<file path="src/rtl/rr_arbiter8.sv">
// rr_arbiter8: eight-way round-robin arbiter with a registered IDLE/GRANT FSM.
// One requester owns the grant until it drops its request. The grant is
// presented both as a binary index (gnt_idx) and as its one-hot decode (gnt).
// There is always one idle cycle between two grants.
//
// Optional feature: define ARB_TIMEOUT_EN to compile in a hold timeout. With it,
// a grant held for MAX_HOLD cycles is revoked. timeout pulses for one cycle, and
// the revoked requester is skipped in the next arbitration only.
// Without it, timeout is tied low and grants last indefinitely.
module rr_arbiter8 #(
    parameter int MAX_HOLD = 16
) (
    input  logic       clk,
    input  logic       rst_n,
    input  logic [7:0] req,
    output logic [7:0] gnt,
    output logic [2:0] gnt_idx,
    output logic       gnt_valid,
    output logic       timeout
);

    typedef enum logic {
        IDLE  = 1'b0,
        GRANT = 1'b1
    } state_t;

    state_t     state_reg;
    logic [2:0] ptr_reg;      // highest-priority index for the next arbitration
    logic [7:0] cand;         // requests eligible in the current arbitration
    logic       found;
    logic [2:0] sel_idx;
    logic [7:0] sel_onehot;

    // MAX_HOLD only matters with the timeout, but a bad value is rejected in every build
    if (MAX_HOLD < 2 || MAX_HOLD > 255) begin : g_bad_max_hold
        $error("rr_arbiter8: MAX_HOLD must be in 2..255");
    end

`ifdef ARB_TIMEOUT_EN
    localparam logic [7:0] HOLD_LAST = 8'(MAX_HOLD - 1);

    logic [7:0] hold_cnt_reg; // GRANT cycles elapsed for the current owner
    logic [7:0] mask_reg;     // one-hot of a just-revoked owner, cleared after one IDLE cycle

    assign cand = req & ~mask_reg;
`else
    assign cand    = req;
    assign timeout = 1'b0;
`endif

    // Rotating priority search: the first eligible bit at or after ptr_reg, wrapping 7->0.
    // The loop runs from the farthest offset down, so the nearest hit wins.
    always_comb begin
        found   = 1'b0;
        sel_idx = ptr_reg;
        for (int i = 7; i >= 0; i--) begin
            if (cand[3'(ptr_reg + 3'(i))]) begin
                found   = 1'b1;
                sel_idx = 3'(ptr_reg + 3'(i));
            end
        end
    end

    // Each bit of the one-hot grant is simply an equality with the selected index
    for (genvar gi = 0; gi < 8; gi++) begin : g_onehot
        assign sel_onehot[gi] = (sel_idx == 3'(gi));
    end

    // Grant FSM. All outputs are registered here, and gnt is always loaded as the
    // decode of the same index that goes into gnt_idx.
    always_ff @(posedge clk or negedge rst_n) begin
        if (!rst_n) begin
            state_reg    <= IDLE;
            ptr_reg      <= 3'd0;
            gnt          <= 8'h00;
            gnt_idx      <= 3'd0;
            gnt_valid    <= 1'b0;
`ifdef ARB_TIMEOUT_EN
            hold_cnt_reg <= 8'd0;
            mask_reg     <= 8'h00;
            timeout      <= 1'b0;
`endif
        end else begin
`ifdef ARB_TIMEOUT_EN
            timeout <= 1'b0;
`endif
            case (state_reg)
                IDLE: begin
`ifdef ARB_TIMEOUT_EN
                    // The revoke mask applies to exactly one arbitration, even an empty one
                    mask_reg <= 8'h00;
`endif
                    if (found) begin
                        state_reg <= GRANT;
                        gnt_idx   <= sel_idx;
                        gnt       <= sel_onehot;
                        gnt_valid <= 1'b1;
                        ptr_reg   <= sel_idx + 3'd1;
`ifdef ARB_TIMEOUT_EN
                        hold_cnt_reg <= 8'd0;
`endif
                    end
                end
                GRANT: begin
                    if (!req[gnt_idx]) begin
                        state_reg <= IDLE;
                        gnt       <= 8'h00;
                        gnt_valid <= 1'b0;
`ifdef ARB_TIMEOUT_EN
                    end else if (hold_cnt_reg == HOLD_LAST) begin
                        state_reg <= IDLE;
                        gnt       <= 8'h00;
                        gnt_valid <= 1'b0;
                        timeout   <= 1'b1;
                        mask_reg  <= gnt;
                    end else begin
                        hold_cnt_reg <= hold_cnt_reg + 8'd1;
`endif
                    end
                end
                default: begin
                    state_reg <= IDLE;
                end
            endcase
        end
    end

endmodule

</file>
<file path="config.mk">
export PLATFORM = asap7
export DESIGN_NAME = rr_arbiter8
export DESIGN_NICKNAME = d
export VERILOG_FILES = /design/src/rtl/rr_arbiter8.sv
export SDC_FILE = /design/constraint.sdc
export NUM_CORES = 1
export LEC_CHECK = 0
export BUFFER_PORTS_ARGS = -buffer_cell BUFx2_ASAP7_75t_R
export CORE_MARGIN = 1
export CORE_UTILIZATION = 63
export CORNER = TC
export CTS_CLUSTER_SIZE = 30
export DETAILED_ROUTE_END_ITERATION = 10
export PLACE_DENSITY = 0.87
export SLEW_MARGIN = 0
export SYNTH_ARGS = -nofsm -noshare
export SYNTH_HDL_FRONTEND = slang
export SYNTH_SLANG_ARGS = --single-unit
</file>
<file path="constraint.sdc">
# times in ps, capacitances in fF
create_clock -name clk -period 530 [get_ports clk]
set_input_delay 106 -clock clk [delete_from_list [all_inputs] [get_ports clk]]
set_output_delay 106 -clock clk [all_outputs]
set_load 0.5 [all_outputs]
</file>
# == Word-level counts from Yosys, hierarchy flattened ==
# Cells that the tools add are included.
# word_totals
ff_bits,16
in_bits,10
out_inout_bits,13
elab_cells,78
# op_classes
n_addsub,8
order_cmp,9
eq_ne,9
muxes,43
n_bitwise,1
n_reduce_logical,3
# ops
operator,count
< comparator 3 x 4 -> 1 bit (second input constant),9
binary-select mux 1 bit (select 3 bit),9
two-way mux 3 bit,8
two-way mux 1 bit,21
two-way mux 8 bit,2
case mux 8 bit (2 select lines),1
adder 3 bit (second input constant),4
equality test 3 bit (second input constant),4
adder 3 x 1 -> 3 bit (second input constant),2
adder 3 x 2 -> 3 bit (second input constant),2
equality test 3 x 2 -> 1 bit (second input constant),2
inequality test 2 bit (second input constant),2
case mux 1 bit (2 select lines),2
AND reduction 2 bit,2
equality test 3 x 1 -> 1 bit (second input constant),1
zero test 3 bit,1
NOT 1 bit,1

# == Depth between registers and ports, before layout ==
# logic_depth
depth_word,14
ltp_mapped,11
ltp_nobuf,9

# == Worst setup path after synthesis ==
# No wires, ideal clock.
# synth_timing
kind,input to register
start,input req[7]
end,register ptr_reg[2]
arrival_time_ps,349.8
required_ps,503.3
slack_ps,153.5
cell_stages,9
path_cell_list,INVx1 OA211x2 OR3x1 AND2x4 AND3x1 AND5x1 NOR2x1 OA211x2 AOI211x1
# synth_between
elab_chain_len,11
word_cells_on_any_way,34
classes_between,add/sub (1); mux (32); reduce/logical (1)
# synth_rtl
item,line_no,rtl
"start, declared",15,"input logic [7:0] req,"
binary-select mux 1 bit (select 3 bit),57,if (cand[3'(ptr_reg + 3'(i))]) begin
two-way mux 1 bit (implied by the code),57,
two-way mux 3 bit / two-way mux 1 bit (equally long branches) (8 in a row),57,
adder 3 x 1 -> 3 bit / AND reduction 2 bit (equally long branches),n/a,
"end signal, assigned",98,ptr_reg <= sel_idx + 3'd1;
"end, declared",28,logic [2:0] ptr_reg;
# Several ways; a longest one is shown, not always the timed one. The select of a mux whose other input is x is not followed.
# A chain may end at the register's enable or synchronous reset.

# == Final worst setup path ==
# layout_timing
start,register ptr_reg[2]
end,register gnt[3]
# layout_between
elab_chain_len,14
word_cells_on_any_way,44
classes_between,add/sub (7); eq/ne (2); mux (34); reduce/logical (1)
# layout_rtl
item,line_no,rtl
adder 3 bit,"57, 59",
binary-select mux 1 bit (select 3 bit),57,
two-way mux 1 bit (implied by the code),57,
two-way mux 3 bit (8 in a row),57,
equality test 3 x 2 -> 1 bit,66,assign sel_onehot[gi] = (sel_idx == 3'(gi));
two-way mux 8 bit,93,if (found) begin
case mux 8 bit (2 select lines),87,case (state_reg)
"end signal, assigned",96,gnt <= sel_onehot;
"end, declared",16,"output logic [7:0] gnt,"
# Several ways; a longest one is shown, not always the timed one. The select of a mux whose other input is x is not followed.

==> impl_metrics.tcl <==
set metrics [dict create \
    status "finished, final reports clean" \
    fin_crit_sh_pct 83.2 \
    wirelength_um 464 \
    synth_warnings 1 \
    synth_top_area_share_pct 24.8 \
    reg2regPathDepth 9 \
    rr_startpoint "ptr_reg[2]" \
    cp.arrival_ps 466 \
    cts_tree "built" \
    chipHeight_um 8.23 \
    insertion_delay_ps 43 \
    synth_commonest_cells "23 x INVx1, 22 x OA211x2, 17 x NAND2x1, 16 x DFFASRHQNx1, 14 x OR3x1" \
    wl_m3_um 240 \
    maxSlewHeadroom_pct 64.8 \
    max_stage_delay_ps 106 \
    cap_violations 0 \
    max_freq_ghz 2.27 \
    synth_top_area_cell "DFFASRHQNx1" \
    synthCells 196 \
    setup_viol 0 \
    hp-class "primary input to asynchronous set/reset pin" \
    h-tree-depth 1 \
    synth_flop_cell "DFFASRHQNx1" \
    synth_seq_cells 16 \
    yosys-top-cells-area "DFFASRHQNx1 25%, OA211x2 11%, NAND2x1 6.1%, OR3x1 5.0%, AO21x1 4.7%" \
    crit_slowest_cell "DFFASRHQNx1" \
    drive_above_1_share_pct 37.6 \
    grt_pass1_wl_um 743 \
    drt_pass1_iterations 3 \
    drc_errors 0 \
    syn_area_per_cell_um2 0.125 \
    clk_pin_slew_ps 27 \
    grt.overflow.total 0 \
    timing.rr.end "gnt[3]" \
    vias 1900 \
    synthArstFlopShare_pct 100 \
    tightest_slew_ps 112 \
    cp_cell_sequence "INVx2 > OA211x2 > OR3x1 > AND4x1 > AO21x1 > AO221x1 > AO21x1 > NOR2x1 > AO32x1" \
    synth_area_um2 24.4 \
    clock_sinks 16 \
    avgViaCountPerCell 7.04 \
    ctsHoldBuffers 0 \
    place_congestion 0.501 \
    m2_length_um 166 \
    die_area_um2 67.7 \
    yosysMostFrequentCell "INVx1" \
    numCtsBuffers 3 \
    drv_slew 0 \
    grt.total_usage_pct 8.50 \
    cpMostUsedCell "AO21x1" \
    reg2reg_setup_slack_ps 89 \
    wl_per_cell_um 1.72 \
    grt_max_degree 32 \
    largest_register_ffs 8 \
    crit_path_start_kind "register" \
    m4WireLength_um 50 \
    ys_types 34 \
    ios 23 \
    skew_ps 3.56 \
    post-cts-setup-buffers 0 \
    hold_violations 0 \
    drt_iter0_drc 46 \
    path_max_fanout 12 \
    cts_resized 0 \
    clock-root-buffer "BUFx2" \
    crit_path_end_kind "register" \
    io_buffers 21 \
    die_w_um 8.23 \
    grt_setup_unrepaired "no" \
    num_rows 22 \
    fin_tns_setup_ps 0 \
    clk_path_buf_depth 2 \
    start_util_pct 66.8 \
    area_delta_synth_final_pct 11.4 \
    postRouteAntennaNets 0 \
    nets 238 \
    fin_crit_ps 441 \
    synth_seq_area_share_pct 24.8 \
    critPathKind "register to register" \
    required_ps 555 \
    antenna_cells 0 \
    coreArea_um2 36.6 \
    dp_hpwl_um 384 \
    first_global_vias 1691 \
]
cells by family (layout without fill, tap and decap cells):
group | count (synthesis) | in the layout | share of synthesized area (%)
AO/OA/AOI/OAI | 67 | 67 | 33.5
XOR/XNOR | 11 | 11 | 7.34
buffers and inverters | 36 | 51 | 9.01
flip-flops | 16 | 16 | 24.8
other | 2 | 17 | 0.358
AND/OR/NAND/NOR | 64 | 64 | 25.0
cell usage in the layout (no fill, tap or decap), types with 5 or more instances in the layout:
| master | n |
|---|---|
| BUFx2 | 24 |
| INVx1 | 23 |
| OA211x2 | 22 |
| NAND2x1 | 17 |
| DFFASRHQNx1 | 16 |
| TIEHIx1 | 16 |
| OR3x1 | 14 |
| AO21x1 | 13 |
| AND2x2 | 9 |
| XNOR2x2 | 7 |
| OA21x2 | 6 |
| OR2x2 | 5 |
| NOR2x1 | 5 |
| OAI21x1 | 5 |
critical path, delay by kind of cell (launching register included):
| family | cells | cell delay, ps |
|---|---|---|
| simple gates | 3 | 91 |
| buf+inv | 1 | 44 |
| compound gates | 5 | 176 |
| flops | 1 | 106 |
metal layers:
metal	GRT usage [%]	part of all wire [%]	vias to the layer above
M5	0.902	1.3	0
M4	2.76	11	10
M1	-	-	735
M6	0	0	0
M7	0	0	-
M2	19.2	36	1025
M3	18.2	52	130
worst max-delay path by stage:
stage	start	endpoint	slack [ps]	depth (start not counted)
after floorplan	req[7]	ptr_reg[2]	153	9
after global placement	ptr_reg[2]	ptr_reg[2]	100	9
after detailed placement	ptr_reg[2]	ptr_reg[2]	96	9
after CTS	ptr_reg[2]	gnt[3]	95	9
after global routing	ptr_reg[2]	gnt[3]	80	9
final	ptr_reg[2]	gnt[3]	89	9
per-stage QoR:
step           cell area, um2  hold slack (ps)  setup WS [ps]  utilization, %  instances
2_1_floorplan            25.1             61.2            153               -        211
3_3_place_gp             27.0             66.1           99.9            73.8        267
3_5_place_dp             27.0             68.1           95.7            73.8        267
4_1_cts                  27.2             65.0           94.6            74.4        270
5_1_grt                  27.2             62.0           80.1            74.4        270
6_report                 27.2             64.0           89.0            74.4        270
cell type report:
| class | instances | area [um2] |
|---|---|---|
| inverters | 25 | 1.12 |
| multi-input cells | 142 | 16.1 |
| fillers | 186 | 9.36 |
| well taps | 44 | 1.28 |
| clock buffers | 3 | 0.219 |
| flip-flops and latches | 16 | 6.07 |
| repair buffers | 23 | 1.71 |
| tie cells | 17 | 0.744 |
Power is left out: the tool's default activity adds up to more than one toggle a clock period on the data nets, which glitch-free logic cannot reach.
